The PDK used here is IHP SG13G2 with a modified .lib file: the timing, capacitance and power values were changed, while the .lef, .gds and wire RC files are unchanged. All results below are for the modified .lib, and differ from what the original PDK gives.

`src/rtl/elevator_car_controller.sv`:
```
// Single-car, four-floor elevator controller: latches hall calls into a pending
// bitmap and sequences the car between travel, door service and idle.
module elevator_car_controller #(
    parameter int unsigned TRAVEL_CYCLES = 8,
    parameter int unsigned DOOR_CYCLES   = 4
) (
    input  logic       clk,
    input  logic       rst_n,
    input  logic [2:0] floor_call,
    input  logic       up_down_flag,
    output logic [1:0] current_floor,
    output logic       motor_up,
    output logic       motor_down,
    output logic       door_open,
    output logic [3:0] pending,
    output logic [1:0] state
);

    typedef enum logic [1:0] {
        IDLE      = 2'd0,
        MOVE_UP   = 2'd1,
        MOVE_DOWN = 2'd2,
        DOOR_OPEN = 2'd3
    } state_e;

    localparam logic [7:0] TRAVEL_LOAD = 8'(TRAVEL_CYCLES - 1);
    localparam logic [7:0] DOOR_LOAD   = 8'(DOOR_CYCLES - 1);

    state_e     state_q, state_d;
    logic [1:0] floor_q, floor_d;
    logic [3:0] pending_q, pending_d;
    logic [7:0] timer_q, timer_d;
    logic       pref_up_q, pref_up_d;
    logic       motor_up_q, motor_down_q, door_open_q;

    logic       call_valid;
    logic [1:0] call_floor;
    logic       door_hold;
    logic [3:0] set_vec, clr_vec, pend_seen;
    logic [1:0] next_floor;
    logic [3:0] above_cur, below_cur, above_next, below_next;

    always_comb begin
        call_valid = (floor_call[2] == 1'b0);
        call_floor = floor_call[1:0];
        door_hold  = call_valid && (state_q == DOOR_OPEN) && (call_floor == floor_q);

        set_vec = '0;
        if (call_valid && !door_hold) begin
            set_vec[call_floor] = 1'b1;
        end
        // Arrival decisions see calls landing on the same edge.
        pend_seen = pending_q | set_vec;

        next_floor = (state_q == MOVE_UP) ? floor_q + 2'd1 : floor_q - 2'd1;
        above_cur  = 4'b1110 << floor_q;
        below_cur  = (4'b0001 << floor_q) - 4'd1;
        above_next = 4'b1110 << next_floor;
        below_next = (4'b0001 << next_floor) - 4'd1;

        pref_up_d = call_valid ? up_down_flag : pref_up_q;
        clr_vec   = '0;
        state_d   = state_q;
        floor_d   = floor_q;
        timer_d   = timer_q;

        unique case (state_q)
            IDLE: begin
                if (pending_q[floor_q]) begin
                    state_d          = DOOR_OPEN;
                    clr_vec[floor_q] = 1'b1;
                    timer_d          = DOOR_LOAD;
                end else if (|(pending_q & above_cur) && |(pending_q & below_cur)) begin
                    state_d = pref_up_q ? MOVE_UP : MOVE_DOWN;
                    timer_d = TRAVEL_LOAD;
                end else if (|(pending_q & above_cur)) begin
                    state_d = MOVE_UP;
                    timer_d = TRAVEL_LOAD;
                end else if (|(pending_q & below_cur)) begin
                    state_d = MOVE_DOWN;
                    timer_d = TRAVEL_LOAD;
                end
            end
            MOVE_UP, MOVE_DOWN: begin
                if (timer_q != 8'd0) begin
                    timer_d = timer_q - 8'd1;
                end else begin
                    floor_d = next_floor;
                    if (pend_seen[next_floor]) begin
                        state_d             = DOOR_OPEN;
                        clr_vec[next_floor] = 1'b1;
                        timer_d             = DOOR_LOAD;
                    end else if ((state_q == MOVE_UP)   && |(pend_seen & above_next) ||
                                 (state_q == MOVE_DOWN) && |(pend_seen & below_next)) begin
                        timer_d = TRAVEL_LOAD;
                    end else begin
                        state_d = IDLE;
                    end
                end
            end
            DOOR_OPEN: begin
                if (door_hold) begin
                    timer_d = DOOR_LOAD;
                end else if (timer_q != 8'd0) begin
                    timer_d = timer_q - 8'd1;
                end else begin
                    state_d = IDLE;
                end
            end
            default: state_d = IDLE;
        endcase

        pending_d = (pending_q | set_vec) & ~clr_vec;
    end

    always_ff @(posedge clk or negedge rst_n) begin
        if (!rst_n) begin
            state_q      <= IDLE;
            floor_q      <= '0;
            pending_q    <= '0;
            timer_q      <= '0;
            pref_up_q    <= 1'b1;
            motor_up_q   <= 1'b0;
            motor_down_q <= 1'b0;
            door_open_q  <= 1'b0;
        end else begin
            state_q      <= state_d;
            floor_q      <= floor_d;
            pending_q    <= pending_d;
            timer_q      <= timer_d;
            pref_up_q    <= pref_up_d;
            motor_up_q   <= (state_d == MOVE_UP);
            motor_down_q <= (state_d == MOVE_DOWN);
            door_open_q  <= (state_d == DOOR_OPEN);
        end
    end

    assign current_floor = floor_q;
    assign motor_up      = motor_up_q;
    assign motor_down    = motor_down_q;
    assign door_open     = door_open_q;
    assign pending       = pending_q;
    assign state         = state_q;

endmodule

```
`config.mk`:
```
export PLATFORM = ihp-sg13g2
export DESIGN_NAME = elevator_car_controller
export DESIGN_NICKNAME = d
export VERILOG_FILES = /design/src/rtl/elevator_car_controller.sv
export SDC_FILE = /design/constraint.sdc
export NUM_CORES = 1
export LEC_CHECK = 0
export BUFFER_PORTS_ARGS = -buffer_cell sg13g2_buf_2
export CAP_MARGIN = 20
export CORE_MARGIN = 20
export CORE_UTILIZATION = 45
export DETAILED_ROUTE_END_ITERATION = 7
export LIB_FILES = /design/modified/sg13g2_stdcell_typ_1p20V_25C.lib
export SYNTH_ARGS = -nofsm -noshare
export SYNTH_HDL_FRONTEND = slang
export SYNTH_SLANG_ARGS = --single-unit
export TNS_END_PERCENT = 100
```
`constraint.sdc`:
```
create_clock -name clk -period 1.6 [get_ports clk]
set_input_delay 0.08 -clock clk [delete_from_list [all_inputs] [get_ports clk]]
set_output_delay 0.08 -clock clk [all_outputs]
set_load 0.05 [all_outputs]
```
`ihp-sg13g2_excerpts/config.mk`:
```
# Excerpt of ihp-sg13g2/config.mk
# The design's config.mk overrides what is set with ?=.
export DONT_USE_CELLS += \
sg13g2_lgcp_1 \
sg13g2_sighold \
sg13g2_slgcp_1 \
sg13g2_dfrbp_2
export MIN_ROUTING_LAYER    ?= Metal2
export MAX_ROUTING_LAYER    ?= Metal5
```
`ihp-sg13g2_excerpts/tech.lef`:
```
# Excerpt of ihp-sg13g2/lef/sg13g2_tech.lef
LAYER Metal1
  TYPE ROUTING ;
  DIRECTION HORIZONTAL ;
  PITCH 0.42 ;
  WIDTH 0.16 ;
END Metal1
LAYER Metal2
  TYPE ROUTING ;
  DIRECTION VERTICAL ;
  PITCH 0.48 ;
  WIDTH 0.20 ;
END Metal2
LAYER Metal3
  TYPE ROUTING ;
  DIRECTION HORIZONTAL ;
  PITCH 0.42 ;
  WIDTH 0.20 ;
END Metal3
LAYER Metal4
  TYPE ROUTING ;
  DIRECTION VERTICAL ;
  PITCH 0.48 ;
  WIDTH 0.20 ;
END Metal4
LAYER Metal5
  TYPE ROUTING ;
  DIRECTION HORIZONTAL ;
  PITCH 0.42 ;
  WIDTH 0.20 ;
END Metal5
# Excerpt of ihp-sg13g2/lef/sg13g2_stdcell.lef
SITE CoreSite
  CLASS CORE ;
  SIZE 0.48 BY 3.78 ;
END CoreSite
```
`ihp-sg13g2_excerpts/setRC.tcl`:
```
# Excerpt of ihp-sg13g2/setRC.tcl
# kohm/um and pF/um, for estimates until the routed wires are extracted.
set_layer_rc -layer Metal2 -resistance 2.53519E-03 -capacitance 1.69121E-04
set_layer_rc -layer Metal3 -resistance 1.54329E-03 -capacitance 1.82832E-04
set_layer_rc -layer Metal4 -resistance 6.31424E-04 -capacitance 1.66454E-04
set_layer_rc -layer Metal5 -resistance 6.84051E-04 -capacitance 8.57431E-05
set_wire_rc -signal -resistance 2.07259E-03 -capacitance 1.73072E-04
set_wire_rc -clock -resistance 2.48603E-03 -capacitance 1.44812E-04
```
`ihp-sg13g2_excerpts/modified/cells.lib`:
```
/* modified .lib: these are not the original PDK's values */
/* An excerpt, not the whole library; the values are the modified ones that the flow read. It holds,
   for a selection of cell families, the type with the most instances after synthesis of the first
   run. Some cells of the worst setup path after layout of the first run are included. Delay tables
   are given for some arcs of that path, cut to the rows and columns near its slews and loads. Of an
   arc's conditions, only those that set its delay on the path are kept. The other tables are
   samples, cut to their first index points. Everything else is left out. */
/* /design/modified/sg13g2_stdcell_typ_1p20V_25C.lib (modified) */
library (sg13g2_stdcell_typ_1p20V_25C) {
  delay_model : table_lookup;
  capacitive_load_unit (1,pf);
  leakage_power_unit : "1pW";
  time_unit : "1ns";
  voltage_unit : "1V";
  nom_voltage : 1.2;
  power_lut_template (POWER_7x7ds1) {
    variable_1 : input_transition_time;
    variable_2 : total_output_net_capacitance;
  }
  lu_table_template (TIMING_DELAY_7x7ds1) {
    variable_1 : input_net_transition;
    variable_2 : total_output_net_capacitance;
  }
  power_lut_template (passive_POWER_7x1ds1) {
    variable_1 : input_transition_time;
  }
  cell (sg13g2_a21o_1) {
    area : 12.7008;
    pin (X) {
      direction : "output";
      function : "((A1*A2)+B1)";
      max_capacitance : 0.3;
      timing () {
        related_pin : "A2";
        timing_sense : positive_unate;
        timing_type : combinational;
        when : "!B1";
        cell_fall (TIMING_DELAY_7x7ds1) {
          index_1 ("0.0966, 0.174");
          index_2 ("0.001, 0.0234");
          values ( \
            "0.162119, 0.242239", \
            "0.18887, 0.270682" \
          );
        }
      }
    }
    pin (A1) {
      direction : "input";
      capacitance : 0.00195666;
    }
    pin (A2) {
      direction : "input";
      capacitance : 0.00202128;
    }
    pin (B1) {
      direction : "input";
      capacitance : 0.00189477;
    }
  }
  cell (sg13g2_a21oi_1) {
    area : 9.072;
    cell_leakage_power : 154.544;
    pin (Y) {
      direction : "output";
      function : "!((A1*A2)+B1)";
      max_capacitance : 0.3;
      internal_power () {
        related_pin : "B1";
        rise_power (POWER_7x7ds1) {
          index_1 ("0.0186, 0.0966, 0.174");
          index_2 ("0.001, 0.0234");
          values ( \
            "0.00187406, 0.00224798", \
            "0.00182439, 0.00204001", \
            "0.00195308, 0.00197604" \
          );
        }
      }
    }
    pin (A1) {
      direction : "input";
      capacitance : 0.00217002;
    }
    pin (A2) {
      direction : "input";
      capacitance : 0.00219563;
    }
    pin (B1) {
      direction : "input";
      capacitance : 0.00207237;
    }
  }
  cell (sg13g2_and2_1) {
    area : 9.072;
    cell_leakage_power : 243.57;
    pin (X) {
      direction : "output";
      function : "(A*B)";
      max_capacitance : 0.3;
      timing () {
        related_pin : "A";
        timing_sense : positive_unate;
        timing_type : combinational;
        cell_rise (TIMING_DELAY_7x7ds1) {
          index_1 ("0.0186, 0.0966, 0.174");
          index_2 ("0.001, 0.0234, 0.039");
          values ( \
            "0.051712, 0.105364, 0.139452", \
            "0.07682, 0.131231, 0.16526", \
            "0.0932966, 0.148352, 0.182557" \
          );
        }
      }
    }
    pin (A) {
      direction : "input";
      capacitance : 0.00205947;
    }
    pin (B) {
      direction : "input";
      capacitance : 0.00205426;
    }
  }
  cell (sg13g2_buf_2) {
    area : 9.072;
    pin (X) {
      direction : "output";
      function : "A";
      max_capacitance : 0.6;
      timing () {
        related_pin : "A";
        timing_sense : positive_unate;
        timing_type : combinational;
        cell_rise (TIMING_DELAY_7x7ds1) {
          index_1 ("0.0186, 0.0966, 0.174");
          index_2 ("0.001, 0.0468");
          values ( \
            "0.056629, 0.127464", \
            "0.0944435, 0.16637", \
            "0.11891, 0.192333" \
          );
        }
      }
    }
    pin (A) {
      direction : "input";
      capacitance : 0.00243591;
    }
  }
  cell (sg13g2_buf_8) {
    area : 23.5872;
    cell_leakage_power : 810.447;
    pin (X) {
      direction : "output";
      function : "A";
      max_capacitance : 2.4;
    }
    pin (A) {
      direction : "input";
      capacitance : 0.00796618;
    }
  }
  cell (sg13g2_dfrbpq_1) {
    area : 48.9888;
    cell_leakage_power : 684.091;
    pin (Q) {
      direction : "output";
      function : "IQ";
      max_capacitance : 0.3;
      timing () {
        related_pin : "CLK";
        timing_sense : non_unate;
        timing_type : rising_edge;
        cell_fall (TIMING_DELAY_7x7ds1) {
          index_1 ("0.0186, 0.0966");
          index_2 ("0.0234, 0.039, 0.0648, 0.108");
          values ( \
            "0.171477, 0.199859, 0.246704, 0.325091", \
            "0.202419, 0.230914, 0.277735, 0.355998" \
          );
        }
      }
    }
    pin (CLK) {
      direction : "input";
      capacitance : 0.0026035;
      internal_power () {
        rise_power (passive_POWER_7x1ds1) {
          index_1 ("0.0186, 0.0966, 0.174");
          values ( \
            "0.0079537, 0.00767556, 0.00769457" \
          );
        }
      }
    }
    pin (D) {
      direction : "input";
      capacitance : 0.00133444;
    }
    pin (RESET_B) {
      direction : "input";
      capacitance : 0.00478146;
    }
    ff (IQ,IQN) {
      clear : "RESET_B'";
      clocked_on : "CLK";
      next_state : "D";
    }
  }
  cell (sg13g2_inv_1) {
    area : 5.4432;
    cell_leakage_power : 91.3546;
    pin (Y) {
      direction : "output";
      function : "!(A)";
      max_capacitance : 0.3;
    }
    pin (A) {
      direction : "input";
      capacitance : 0.00243733;
    }
  }
  cell (sg13g2_inv_16) {
    area : 34.4736;
    pin (Y) {
      direction : "output";
      function : "!(A)";
      max_capacitance : 4.8;
      timing () {
        related_pin : "A";
        timing_sense : negative_unate;
        timing_type : combinational;
        cell_rise (TIMING_DELAY_7x7ds1) {
          index_1 ("0.0186, 0.0966, 0.174, 0.3294");
          index_2 ("0.001, 0.3744, 0.624");
          values ( \
            "0.0268078, 0.124642, 0.186112", \
            "0.0470682, 0.184091, 0.24782", \
            "0.0568891, 0.231367, 0.302724", \
            "0.068462, 0.304755, 0.394481" \
          );
        }
      }
    }
    pin (A) {
      direction : "input";
      capacitance : 0.0370095;
    }
  }
  cell (sg13g2_mux4_1) {
    area : 38.1024;
    cell_leakage_power : 827.656;
    pin (X) {
      direction : "output";
      function : "(A0*(!S0*!S1))+(A1*(S0*!S1))+(A2*(!S0*S1))+(A3*(S0*S1))";
      max_capacitance : 0.3;
      timing () {
        related_pin : "A0";
        timing_sense : positive_unate;
        timing_type : combinational;
        cell_rise (TIMING_DELAY_7x7ds1) {
          index_1 ("0.0186, 0.0966");
          index_2 ("0.001, 0.0234, 0.039");
          values ( \
            "0.188365, 0.29753, 0.359135", \
            "0.233511, 0.34286, 0.404488" \
          );
        }
      }
    }
    pin (A0) {
      direction : "input";
      capacitance : 0.00250416;
    }
    pin (A1) {
      direction : "input";
      capacitance : 0.00248377;
    }
    pin (A2) {
      direction : "input";
      capacitance : 0.00250295;
    }
    pin (A3) {
      direction : "input";
      capacitance : 0.00255853;
    }
    pin (S0) {
      direction : "input";
      capacitance : 0.0074239;
    }
    pin (S1) {
      direction : "input";
      capacitance : 0.00451624;
    }
  }
  cell (sg13g2_nand2_1) {
    area : 7.2576;
    cell_leakage_power : 198.239;
    pin (Y) {
      direction : "output";
      function : "!(A*B)";
      max_capacitance : 0.3;
    }
    pin (A) {
      direction : "input";
      capacitance : 0.00219331;
    }
    pin (B) {
      direction : "input";
      capacitance : 0.00226337;
    }
  }
  cell (sg13g2_nand3_1) {
    area : 9.072;
    pin (Y) {
      direction : "output";
      function : "!(A*B*C)";
      max_capacitance : 0.3;
      timing () {
        related_pin : "A";
        timing_sense : negative_unate;
        timing_type : combinational;
        cell_fall (TIMING_DELAY_7x7ds1) {
          index_1 ("0.0186, 0.0966");
          index_2 ("0.001, 0.0234");
          values ( \
            "0.0492012, 0.201872", \
            "0.0777511, 0.243131" \
          );
        }
      }
    }
    pin (A) {
      direction : "input";
      capacitance : 0.00218863;
    }
    pin (B) {
      direction : "input";
      capacitance : 0.00228721;
    }
    pin (C) {
      direction : "input";
      capacitance : 0.00226417;
    }
  }
  cell (sg13g2_nor2_1) {
    area : 7.2576;
    cell_leakage_power : 171.652;
    pin (Y) {
      direction : "output";
      function : "!(A+B)";
      max_capacitance : 0.3;
      timing () {
        related_pin : "A";
        timing_sense : negative_unate;
        timing_type : combinational;
        cell_rise (TIMING_DELAY_7x7ds1) {
          index_1 ("0.0186, 0.0966");
          index_2 ("0.001, 0.0234");
          values ( \
            "0.0356557, 0.146979", \
            "0.055769, 0.173434" \
          );
        }
      }
    }
    pin (A) {
      direction : "input";
      capacitance : 0.00246295;
    }
    pin (B) {
      direction : "input";
      capacitance : 0.00236444;
    }
  }
  cell (sg13g2_o21ai_1) {
    area : 9.072;
    cell_leakage_power : 257.079;
    pin (Y) {
      direction : "output";
      function : "!((A1+A2)*B1)";
      max_capacitance : 0.3;
      timing () {
        related_pin : "A2";
        timing_sense : negative_unate;
        timing_type : combinational;
        cell_fall (TIMING_DELAY_7x7ds1) {
          index_1 ("0.0966, 0.174, 0.3294, 0.6408");
          index_2 ("0.001, 0.0234, 0.039");
          values ( \
            "0.0907201, 0.244674, 0.338948", \
            "0.109143, 0.286595, 0.385337", \
            "0.130938, 0.354103, 0.464734", \
            "0.153562, 0.455925, 0.591736" \
          );
        }
      }
      internal_power () {
        related_pin : "B1";
        rise_power (POWER_7x7ds1) {
          index_1 ("0.0186, 0.0966");
          index_2 ("0.001, 0.0234, 0.039");
          values ( \
            "0.00165709, 0.00215961, 0.00215215", \
            "0.00150703, 0.00192866, 0.00196679" \
          );
        }
      }
    }
    pin (A1) {
      direction : "input";
      capacitance : 0.00313554;
    }
    pin (A2) {
      direction : "input";
      capacitance : 0.00310676;
    }
    pin (B1) {
      direction : "input";
      capacitance : 0.00298496;
    }
  }
  cell (sg13g2_or3_2) {
    area : 14.5152;
    cell_leakage_power : 311.805;
    pin (X) {
      direction : "output";
      function : "(A+B+C)";
      max_capacitance : 0.6;
      timing () {
        related_pin : "A";
        timing_sense : positive_unate;
        timing_type : combinational;
        cell_rise (TIMING_DELAY_7x7ds1) {
          index_1 ("0.0186, 0.0966, 0.174");
          index_2 ("0.001, 0.0468, 0.078");
          values ( \
            "0.0834049, 0.165901, 0.215099", \
            "0.132434, 0.215722, 0.264778", \
            "0.167562, 0.253121, 0.302035" \
          );
        }
      }
    }
    pin (A) {
      direction : "input";
      capacitance : 0.00191341;
    }
    pin (B) {
      direction : "input";
      capacitance : 0.00186594;
    }
    pin (C) {
      direction : "input";
      capacitance : 0.00177357;
    }
  }
  cell (sg13g2_xnor2_1) {
    area : 14.5152;
    cell_leakage_power : 321.366;
    pin (Y) {
      direction : "output";
      function : "!(A^B)";
      max_capacitance : 0.3;
      timing () {
        related_pin : "A";
        timing_sense : non_unate;
        timing_type : combinational;
        cell_rise (TIMING_DELAY_7x7ds1) {
          index_1 ("0.0186, 0.0966, 0.174");
          index_2 ("0.001, 0.0234");
          values ( \
            "0.0456927, 0.156589", \
            "0.0688278, 0.18361", \
            "0.0831996, 0.206948" \
          );
        }
      }
    }
    pin (A) {
      direction : "input";
      capacitance : 0.004385;
    }
    pin (B) {
      direction : "input";
      capacitance : 0.00396888;
    }
  }
}
```
Results with the modified .lib:
* Yosys cells after proc, flatten, opt, wreduce, memory -nomap -nowiden
Index checks and enable logic that the tools add are counted.
** Storage, ports and cells
- Register bits :: 20
- Bits of input ports :: 6
- Output and inout bits :: 11
- Word-level logic and storage cells :: 99
** Operators by class
- Add/subtract/negate cells :: 5
- Magnitude comparators :: 6
- Eq/ne operators :: 10
- Shift-type cells :: 4
- Muxes and demuxes :: 37
- Bitwise operators :: 9
- Reduce and logical (&&, ||, !) cells :: 20
** Operators with widths (number)
- 8-bit two-way mux :: 9
- 8-bit case mux with 3 select lines :: 1
- 2-bit two-way mux :: 11
- 4-bit bitwise AND :: 5
- 4-bit two-way mux :: 4
- 4-bit OR reduction :: 4
- 1-bit logical AND :: 9
- 2-bit by 3-bit less-than comparator with 1-bit output (second input constant) :: 3
- 2-bit == test (second input constant) :: 4
- 4-bit case mux with 2 select lines :: 1
- 8-bit nonzero test :: 1
- 1-bit by 2-bit left shift with 4-bit output (first input constant) :: 2
- 4-bit by 2-bit left shift with 4-bit output (first input constant) :: 2
- 4-bit by 1-bit subtractor with 4-bit output (second input constant) :: 2
- 8-bit by 1-bit subtractor with 8-bit output (second input constant) :: 1
- 1-bit demux with 2-bit select :: 3
- 2-bit by 1-bit >= comparator with 1-bit output (second input constant) :: 3
- 2-bit case mux with 3 select lines :: 1
- 1-bit two-way mux :: 5
- 5-bit inequality test (second input constant) :: 1
- 1-bit binary-select mux with 2-bit select :: 2
- 2-bit by 1-bit == test with 1-bit output (second input constant) :: 2
- 4-bit inequality test (second input constant) :: 1
- 4-bit inverter :: 1
- other kinds (12) :: 13

* Longest topological paths before layout
Gate-level depths: netlist of the first run.
- Word-level depth :: 16
- Gate-level depth with buffers :: 9
- Mapped depth without buffers :: 7

* Worst setup path before layout of the first run
No wires, ideal clock.
- Kind :: reg2reg
- From :: reg state_q[1], in the netlist state[1]
- To :: reg timer_q[1]
- Library setup time :: 112 ps
- Arrival time :: 1398 ps
- Required time :: 1488 ps
- Path slack :: 90 ps
- Cell stages (with the launch flop) :: 8
- Buffers on the path :: 0
- Clock period less this slack :: 1510 ps
- Path through :: dfrbpq_1 -> and2_2 -> nand3_1 -> a21o_1 -> a221oi_1 -> o21ai_1 -> o21ai_1 -> o21ai_1
** Between the ends
- Cells in the longest elaborated chain, start to end :: 13
- Elaborated cells between the ends (all ways) :: 32
- Classes of those cells :: add/sub (1); eq/ne (6); shift (2); mux (8); bitwise (3); reduce/logical (12)
** RTL lines
- start, declared :: line 29 : state_e state_q, state_d;
- start signal, assigned :: line 127 : state_q <= state_d;
- parallel branches: the longest is 13 deep, another holds 4-bit by 1-bit subtractor with 4-bit output
- end signal, assigned :: line 130 : timer_q <= timer_d;
- end, declared :: line 32 : logic [7:0] timer_q, timer_d;
Several ways; the timed one is not identified. The select of a mux whose other input is x is not followed.
A chain may end at the register's enable or synchronous reset.

* Worst setup path in the final report of the first run
- From :: reg floor_q[0], in the netlist current_floor[0]
- To :: reg timer_q[2]
** Between the ends
- Cells in the longest elaborated chain, start to end :: 12
- Elaborated cells between the ends (all ways) :: 42
- Classes of those cells :: add/sub (4); eq/ne (4); shift (4); mux (13); bitwise (5); reduce/logical (12)
** RTL lines
- start, declared :: line 30 : logic [1:0] floor_q, floor_d;
- start signal, assigned :: line 128 : floor_q <= floor_d;
- parallel branches: the longest is 12 deep, another holds 4-bit by 1-bit subtractor with 4-bit output
Several ways; the timed one is not identified. The select of a mux whose other input is x is not followed.

* Cells and area after synthesis of the first run, for the excerpt's cell types
** Cells by type
- nor2_1 :: number 23, area of all instances 166.9 µm²
- a21oi_1 :: number 22, area of all instances 199.6 µm²
- o21ai_1 :: number 22, area of all instances 199.6 µm²
- dfrbpq_1 :: number 20, area of all instances 979.8 µm²
- nand2_1 :: number 15, area of all instances 108.9 µm²
- inv_1 :: number 11, area of all instances 59.9 µm²
- and2_1 :: number 6, area of all instances 54.4 µm²
- nand3_1 :: number 6, area of all instances 54.4 µm²
- a21o_1 :: number 5, area of all instances 63.5 µm²
- xnor2_1 :: number 3, area of all instances 43.5 µm²
- mux4_1 :: number 2, area of all instances 76.2 µm²
- buf_8 :: number 2, area of all instances 47.2 µm²
- buf_2 :: number 2, area of all instances 18.1 µm²
- inv_16 :: number 1, area of all instances 34.5 µm²
- or3_2 :: number 1, area of all instances 14.5 µm²
- types not in the excerpt (19) :: number 42, area of all instances 484.4 µm²
- all cells :: number 183, area of all instances 2605.4 µm²

* Slew, load and delay along the final worst setup path of the first run
Loads are pin plus wire capacitance. Wire resistance can move a delay away from a plain table lookup.
** Launch
- Kind :: reg2reg
- Clock arrival at the launching flip-flop :: 0.1846 ns
** Arcs
- dfrbpq_1 :: arc CLK to Q, transitions rise to fall, input wire delay 0.0000 ns, input slew 0.0383 ns, output load 0.0468 pF, cell delay 0.2214 ns
- inv_16 :: arc A to Y, transitions fall to rise, input wire delay 0.0007 ns, input slew 0.1215 ns, output load 0.0384 pF, cell delay 0.0650 ns
- nand3_1 :: arc A to Y, transitions rise to fall, input wire delay 0.0005 ns, input slew 0.0500 ns, output load 0.0094 pF, cell delay 0.1197 ns
- a21o_1 :: arc A2 to X, transitions fall to fall, input wire delay 0.0001 ns, input slew 0.1133 ns, output load 0.0076 pF, cell delay 0.1917 ns
- a221oi_1 :: arc B1 to Y, transitions fall to rise, input wire delay 0.0001 ns, input slew 0.0495 ns, output load 0.0089 pF, cell delay 0.2181 ns
- o21ai_1 :: arc A2 to Y, transitions rise to fall, input wire delay 0.0001 ns, input slew 0.2170 ns, output load 0.0094 pF, cell delay 0.1861 ns
- o21ai_1 :: arc A1 to Y, transitions fall to rise, input wire delay 0.0001 ns, input slew 0.1254 ns, output load 0.0033 pF, cell delay 0.1727 ns
- buf_2 :: arc A to X, transitions rise to rise, input wire delay 0.0000 ns, input slew 0.1138 ns, output load 0.0132 pF, cell delay 0.1190 ns
- o21ai_1 :: arc A1 to Y, transitions rise to fall, input wire delay 0.0001 ns, input slew 0.0410 ns, output load 0.0030 pF, cell delay 0.0909 ns
** At the end point
- Arrival time :: 1.5708 ns
- Required time :: 1.6818 ns
- Path slack :: 0.1110 ns

Results with the modified .lib:
==> results.yml, run 1 <==
power_and_ir_drop:
  p_leak_nw: 254.6
  power_density_nw_per_um2: 709.7
  vdd_drop_max_mv: 5.012
sta:
  setup_viol: 0
  slew_headroom: 0.8966
  worst_slack_ns: 0.1110
  hold_violations: 0
  fin_crit_ns: 1.489
  finalSetupTns_ns: 0
  tightest_slew_ns: 0.2593
  drv_slew: 0
  min_period_over_period: 0.9306
  finClkSkew_ns: 0.003560
  max_freq_mhz: 671.6
  drv_fanout: 0
place:
  dp_slack_ns: 0.03007
  place_area_um2: 2765
  place_congestion: 0.4991
  dp_cells: 207
  post-dp-hpwl_um: 3862
  io_buffers: 16
routing:
  routed_wl_um: 4968
  wl_per_cell_um: 22.48
  drc_errors: 0
  dr.pass1.iters: 4
  antenna_left: 0
  num_vias: 1443
  drtIter0Drc: 70
  viasPerCell: 6.529
logic_synthesis:
  syn-num-nets: 189
  ys_warn_count: 1
  ys_seq_area_frac: 0.3761
  avgSynthCellArea_um2: 14.24
  syn_area_um2: 2605
  synthTopCellsByArea: "dfrbpq_1, a21oi_1, o21ai_1"
  synth.top_cell.area_share: 0.3761
  ys_ff_latch: 20
  syn-instance-count: 183
  synth.distinct_cells: 34
  yosys_most_used_dff: "dfrbpq_1"
  yosys.area.top_type: "dfrbpq_1"
flow_run:
  drv_cap: 0
setup_path:
  start_kind: "flop"
  setup.worst_path.end_class: "flop"
  required_ns: 1.68
  reg2reg_slack_ns: 0.11
  worstPathMaxFanout: 8
  critPathKind: "flop to flop"
  arrival_ns: 1.57
floorplanning:
  boundaryPins: 17
  nWellTaps: 0
  initial_core_util: 0.4783
  rows: 19
  fp.dieH_um: 116.1
  core_um2: 5447
  die-width_um: 116.1
  die_area_um2: 13480
hold_path:
  min_path_type: "input pin to flop"
status:
  outcome: "finished clean"
clock_tree:
  cts.sink_count: 20
  cts-root-buf: "buf_4"
  cts_tree: "done"
  h-tree-depth: 2
  cts_made_buffers: 5
  clk_pin_slew_worst_paths_ns: 0.04
  cts_max_path_buffers: 2
  clock_latency_ns: 0.19
grt:
  grt_use_total: 0.05167
  grt_pass1_vias: 1380
  antenna_found_initial: 0
  gr-total-overflow: 0
  grt_start_max_net_pins: 9
  grt_pass1_wl_um: 7977
layout:
  final_cell_mix: "nor2_1, o21ai_1, a21oi_1"
  drive_above_1_share: 0.1900
  area_growth_pct: 12.88
  nets: 229
  final_common_cell: "nor2_1"
  multi_input_area_um2: 1468
  seqCellArea_um2: 979.8
  fillers: 322
  diodes: 0
  layout.cells.non_filler: 221
  design_area_um2: 2941
layout make-up:
cell class	count	area share
clock buffer	5	0.02468
inverter	12	0.03208
multi-input combinational	146	0.4991
sequential	20	0.3331
timing repair buffer	38	0.1110
cells by family (layout without fill, tap and decap cells):
kind of cell / Yosys count / after routing / synth area share
AND/OR/NAND/NOR: 83 / 83 / 0.2848
AO/OA/AOI/OAI: 56 / 56 / 0.2152
flip-flops: 20 / 20 / 0.3761
buffers and inverters: 17 / 55 / 0.06685
XOR/XNOR: 5 / 5 / 0.02786
multiplexers: 2 / 2 / 0.02925
worst max-delay path: stages, from the launching register on:
cell      delay, ns
dfrbpq_1       0.22
inv_16         0.06
nand3_1        0.12
a21o_1         0.19
a221oi_1       0.22
o21ai_1        0.19
o21ai_1        0.17
buf_2          0.12
o21ai_1        0.09
per-layer routing:
| metal | routed length, um | GRT usage |
|---|---|---|
| Metal2 | 2497 | 0.1306 |
| Metal3 | 2120 | 0.08203 |
| Metal4 | 337 | 0 |
| Metal5 | 12 | 0 |
where the power goes:
group	total, mW	internal [mW]	switching (mW)
logic	1.11	0.396	0.716
clock network	0.188	0.0882	0.100
registers	0.787	0.675	0.112
worst paths after layout:
path                                   from         end  cells after the start
max                        current_floor[0]  timer_q[2]                      8
min                            up_down_flag   pref_up_q                      3
max reg2reg                current_floor[0]  timer_q[2]                      8
min reg2reg                      timer_q[7]  timer_q[7]                      1
max in group asynchronous             rst_n  timer_q[3]                      2
min in group asynchronous             rst_n  pending[0]                      1
state kept, by name (all words and copies together), names as in the netlist:
signal and cells:
state 2, timer_q 8, motor_up 1, motor_down 1
pref_up_q 1, door_open 1, current_floor 2, pending 4
what timing repair did:
action | in CTS | in global routing
resized for setup | 0 | 6
setup buffers | 0 | 9
setup endpoints to repair | 0 | 13
hold buffers | 0 | 0
synthesized netlist by cell type, types with 3 or more instances:
cell type,instances
nor2_1,23
a21oi_1,22
o21ai_1,22
dfrbpq_1,20
nand2_1,15
inv_1,11
and2_1,6
nand2b_1,6
nand3_1,6
nor3_1,6
a21o_1,5
nor2b_1,4
a21oi_2,3
a221oi_1,3
xnor2_1,3
stage by stage:
step           hold WS, ns  power (mW)  utilization
2_1_floorplan       0.1581       1.567            -
3_3_place_gp        0.2120       1.818       0.5077
3_5_place_dp        0.2128       1.821       0.5077
4_1_cts            0.06638       2.018       0.5210
5_1_grt            0.06374       2.251       0.5400
6_report           0.07191       2.087       0.5400
Note: power is estimated with default switching activity, not from simulation.
==> run 2, diff against run 1 <==
Settings changed: PLACE_DENSITY set to 0.71.
Results with the modified .lib:
==> run 2 against run 1 <==
  * Design area is 0.43% lower
  * Die area stayed put
  * Total power is 1.1% higher
  * Clock-buffer cell count stayed put
  * Via count is 0.97% higher
  * Worst hold slack better by 0.0048 ns
  * Fmax is 4.0% lower
  * Global-route usage is 0.14 points higher
  * Critical path depth is 1 higher
  * Sequential share of layout area is 0.33 points higher
  * Register-to-register slack worse by 0.06 ns
  * Core utilization is 0.23 points lower
==> results.yml, run 2 (synthesized netlist as in run 1, its figures left out) <==
status:
  outcome: "finished clean"
layout:
  final_common_cell: "nor2_1"
  largest_reg_flops: 8
  fin_util: 0.5376
  diodes: 0
  area_growth_pct: 12.40
  drive_above_1_share: 0.1794
  nets: 231
  layout.cells.non_filler: 223
  top_register: "timer_q"
  final_cell_mix: "nor2_1, a21oi_1, o21ai_1"
routing:
  metal2_length_um: 2646
  antenna_left: 0
  wl_metal3_um: 2235
  dr.pass1.iters: 4
  drtIter0Drc: 114
  viasPerCell: 6.534
  dr_wl_metal4_um: 354
  routed_wl_um: 5253
  wl_per_cell_um: 23.56
  drc_errors: 0
  num_vias: 1457
sta:
  drv_fanout: 0
  fin_crit_ns: 1.551
  drv_slew: 0
  tightest_slew_ns: 0.2723
  slew_headroom: 0.8914
  rsz0062_at_grt: "yes"
  finClkSkew_ns: 0.003755
  max_freq_mhz: 644.8
  setup_viol: 0
  min_period_over_period: 0.9693
  hold_violations: 0
place:
  post-dp-hpwl_um: 4093
  place_congestion: 0.4924
  io_buffers: 16
  dp_cells: 210
hold_path:
  whs_path_depth: 3
  worstHoldStart: "up_down_flag"
  min_path_type: "input pin to flop"
  holdPathEnd: "pref_up_q"
clock_tree:
  clock_latency_ns: 0.19
  hold_buffers: 0
  cts_made_buffers: 5
  cts_tree: "done"
  h-tree-depth: 2
  cts_max_path_buffers: 2
  clk_pin_slew_worst_paths_ns: 0.04
  cts.sink_count: 20
  cts-root-buf: "buf_4"
floorplanning:
  nWellTaps: 0
  rows: 19
  core_um2: 5447
  boundaryPins: 17
  fp.dieH_um: 116.1
  initial_core_util: 0.4783
  die-width_um: 116.1
  die_area_um2: 13480
setup_path:
  critPathKind: "flop to flop"
  r2r_end: "motor_up"
  arrival_ns: 1.64
  reg2reg_depth: 9
  start_kind: "flop"
  reg2reg_slack_ns: 0.05
  worstPathMaxFanout: 6
  setup.worst_path.end_class: "flop"
  required_ns: 1.69
  r2r-start: "current_floor[1]"
grt:
  antenna_found_initial: 0
  grt_use_total: 0.05309
  grt_pass1_vias: 1365
  gr-total-overflow: 0
  grt_start_max_net_pins: 9
  grt_pass1_wl_um: 8172
power_and_ir_drop:
  vdd_drop_max_mv: 12.96
  p_leak_nw: 254.1
  power_density_nw_per_um2: 720.8
flow_run:
  drv_cap: 0
[run 2: cell count changes in the layout (fill, tap and decap cells not counted), sizes merged]
cell	delta
buf	+2
[run 2: worst max-delay path by stage]
stage                      end              from
CTS                 timer_q[2]  current_floor[0]
global placement    timer_q[1]  current_floor[0]
finish                motor_up  current_floor[1]
detailed placement  timer_q[2]  current_floor[0]
global route          motor_up  current_floor[1]
floorplan           timer_q[1]          state[1]
[run 2: what timing repair did]
action,in CTS,in global routing
resized for setup,0,5
setup buffers,0,8
endpoints found under the setup margin,0,10
[run 2: metrics by stage]
stage	power [mW]	cell area, um2	hold WS (ns)	TNS [ns]	setup WS (ns)
after floorplan	1.567	2605	0.1581	0	0.09006
after global placement	1.833	2787	0.2128	0	0.1221
after detailed placement	1.860	2787	0.2121	0	0.06306
after CTS	2.061	2859	0.06819	0	0.02845
after global routing	2.262	2928	0.06864	-0.2501	-0.06370
final	2.111	2928	0.07675	0	0.04916
[run 2: per-layer routing]
metal	GRT usage	vias to the layer above	share of wire
Metal2	0.1366	649	0.50
Metal1	-	732	-
Metal3	0.08125	73	0.43
Metal5	0	-	0.0030
Metal4	0.001751	3	0.067
[run 2: report_power, final]
group / internal (mW) / total, mW / switching (mW)
Combinational: 0.388 / 1.13 / 0.740
Sequential: 0.679 / 0.793 / 0.114
Clock: 0.0883 / 0.190 / 0.102
[run 2: cell type report]
cell class              instances  area [um2]
clock buffers                   5       72.58
fillers                       318        2518
inverters                      12       94.35
multi-input cells             146        1452
flip-flops and latches         20       985.2
repair buffers                 40       324.8
[run 2: worst max-delay path, cell delays in order, from the launching register on]
cell,delay (ns)
dfrbpq_1,0.18
buf_2,0.13
a21oi_1,0.09
o21ai_1,0.24
nand2_1,0.11
o21ai_1,0.12
a21oi_1,0.15
a221oi_1,0.27
buf_1,0.14
nor2_1,0.04
==> run 3, diff against run 2 <==
==> constraint.sdc (replaced) <==
create_clock -name clk -period 1.6 [get_ports clk]
set_input_delay 0.16 -clock clk [delete_from_list [all_inputs] [get_ports clk]]
set_output_delay 0.16 -clock clk [all_outputs]
set_load 0.05 [all_outputs]
Results with the modified .lib:
==> run 3 against run 2 <==
  * Register-to-register slack improved by 0.04 ns
  * Critical path depth decreased by 2
  * Routed wire length fell by 1.4%
  * Critical path type unchanged
  * Die area unchanged
  * Clock-buffer cell count unchanged
  * Clock power about the same
  * Via count is 2.5% lower
  * Fmax up 2.7%
  * Non-clock buffer count shrank 6
  * Worst hold slack better by 0.078 ns
  * Final cell count is 2.7% lower
  * Largest cell class unchanged
  * Total power decreased by 1.7%
==> results.yml, run 3 (synthesized netlist as in run 1, its figures left out) <==
floorplanning:
  boundaryPins: 17
  fp.dieH_um: 116.1
  initial_core_util: 0.4783
  rows: 19
  nWellTaps: 0
  die_area_um2: 13480
  die-width_um: 116.1
  core_um2: 5447
sta:
  drv_fanout: 0
  drv_slew: 0
  finClkSkew_ns: 0.005063
  tightest_slew_ns: 0.2739
  hold_violations: 0
  slew_headroom: 0.8908
  fin_crit_ns: 1.510
  setup_viol: 0
  min_period_over_period: 0.9436
  max_freq_mhz: 662.4
status:
  outcome: "finished clean"
setup_path:
  r2r_end: "timer_q[1]"
  worstPathMaxFanout: 8
  critPathKind: "flop to flop"
  r2r-start: "current_floor[1]"
  arrival_ns: 1.59
  crit_path_frequent_cell: "o21ai_1"
  slowest_delay_ns: 0.28
  cp_slowest_cell: "a221oi_1"
  reg2reg_depth: 7
  start_kind: "flop"
  reg2reg_slack_ns: 0.09
  crit_chain: "buf_1 -> nand4_1 -> a221oi_1 -> o21ai_1 -> o21ai_1 -> buf_2 -> o21ai_1"
  setup.worst_path.end_class: "flop"
  required_ns: 1.68
layout:
  final_common_cell: "nor2_1"
  drive_above_1_share: 0.1705
  top_register: "timer_q"
  final_cell_mix: "nor2_1, o21ai_1, a21oi_1"
  area_growth_pct: 10.65
  largest_reg_flops: 8
  design_area_um2: 2883
  layout.cells.non_filler: 217
  nets: 225
  diodes: 0
routing:
  dr_wl_metal4_um: 245
  wl_metal3_um: 2158
  antenna_left: 0
  num_vias: 1421
  dr.pass1.iters: 4
  wl_per_cell_um: 23.87
  routed_wl_um: 5179
  drtIter0Drc: 115
  viasPerCell: 6.548
  drc_errors: 0
  metal2_length_um: 2775
clock_tree:
  cts_tree: "done"
  clk_pin_slew_worst_paths_ns: 0.04
  cts.sink_count: 20
  clock_latency_ns: 0.19
  cts-root-buf: "buf_4"
  cts_made_buffers: 5
  cts_max_path_buffers: 2
  h-tree-depth: 2
grt:
  grt_start_max_net_pins: 9
  grt_pass1_vias: 1329
  gr-total-overflow: 0
  antenna_found_initial: 0
  grt_pass1_wl_um: 8107
  grt_use_total: 0.05257
place:
  post-dp-hpwl_um: 4118
  dp_cells: 210
  place_area_um2: 2787
  place_congestion: 0.5024
  io_buffers: 16
hold_path:
  min_path_type: "input pin to flop"
  holdPathEnd: "pref_up_q"
  worstHoldStart: "up_down_flag"
  whs_path_depth: 3
flow_run:
  drv_cap: 0
power_and_ir_drop:
  vdd_drop_max_mv: 4.659
  power_density_nw_per_um2: 719.9
  p_leak_nw: 256.1
-- run 3: cell types whose count changed in the layout (fill, tap and decap cells not counted), sizes merged --
cell / delta
buf: -6
-- run 3: worst max-delay path, delay by kind of cell (launching register included) --
kind,cells,cell delay (ns)
flip-flops,1,0.21
AND/OR/NAND/NOR,1,0.15
buffers and inverters,2,0.30
AO/OA/AOI/OAI,4,0.74
-- run 3: where the power goes --
part | internal, mW | switching [mW] | total (mW)
registers | 0.676 | 0.125 | 0.801
clock network | 0.0883 | 0.104 | 0.192
logic | 0.367 | 0.715 | 1.08
total | 1.13 | 0.944 | 2.08
-- run 3: worst max path at each step --
stage / end / from / cells past startpoint
after global routing: timer_q[1] / state[0] / 8
after global placement: timer_q[1] / floor_call[0] / 8
after detailed placement: timer_q[1] / floor_call[0] / 8
after CTS: timer_q[1] / current_floor[0] / 7
final: timer_q[1] / current_floor[1] / 7
after floorplan: timer_q[1] / state[1] / 7
-- run 3: through the flow --
step / worst slack, ns / TNS, ns / total power, mW / hold slack (ns) / util
3_3_place_gp: 0.1243 / 0 / 1.828 / 0.2119 / 0.5117
2_1_floorplan: 0.09006 / 0 / 1.567 / 0.2003 / -
3_5_place_dp: 0.03730 / 0 / 1.858 / 0.2131 / 0.5117
5_1_grt: -0.01770 / -0.02528 / 2.225 / 0.1552 / 0.5293
4_1_cts: 0.05441 / 0 / 2.062 / 0.1471 / 0.5250
6_report: 0.09031 / 0 / 2.076 / 0.1545 / 0.5293
-- run 3: routing by layer --
layer,global-route usage,part of all wire,vias up
Metal5,0,0,-
Metal4,0.001751,0.047,0
Metal3,0.07682,0.42,50
Metal2,0.1401,0.54,647
Metal1,-,-,724
-- run 3: cell type report --
cell class,count,area [um2]
flip-flops and latches,20,981.6
clock buffers,5,72.58
inverters,12,94.35
repair buffers,34,277.6
fillers,327,2564
multi-input cells,146,1457
-- run 3: what timing repair did --
action | CTS | global route
gates resized for setup | 0 | 2
hold buffers | 0 | 0
setup endpoints to repair | 0 | 9
setup buffers | 0 | 2
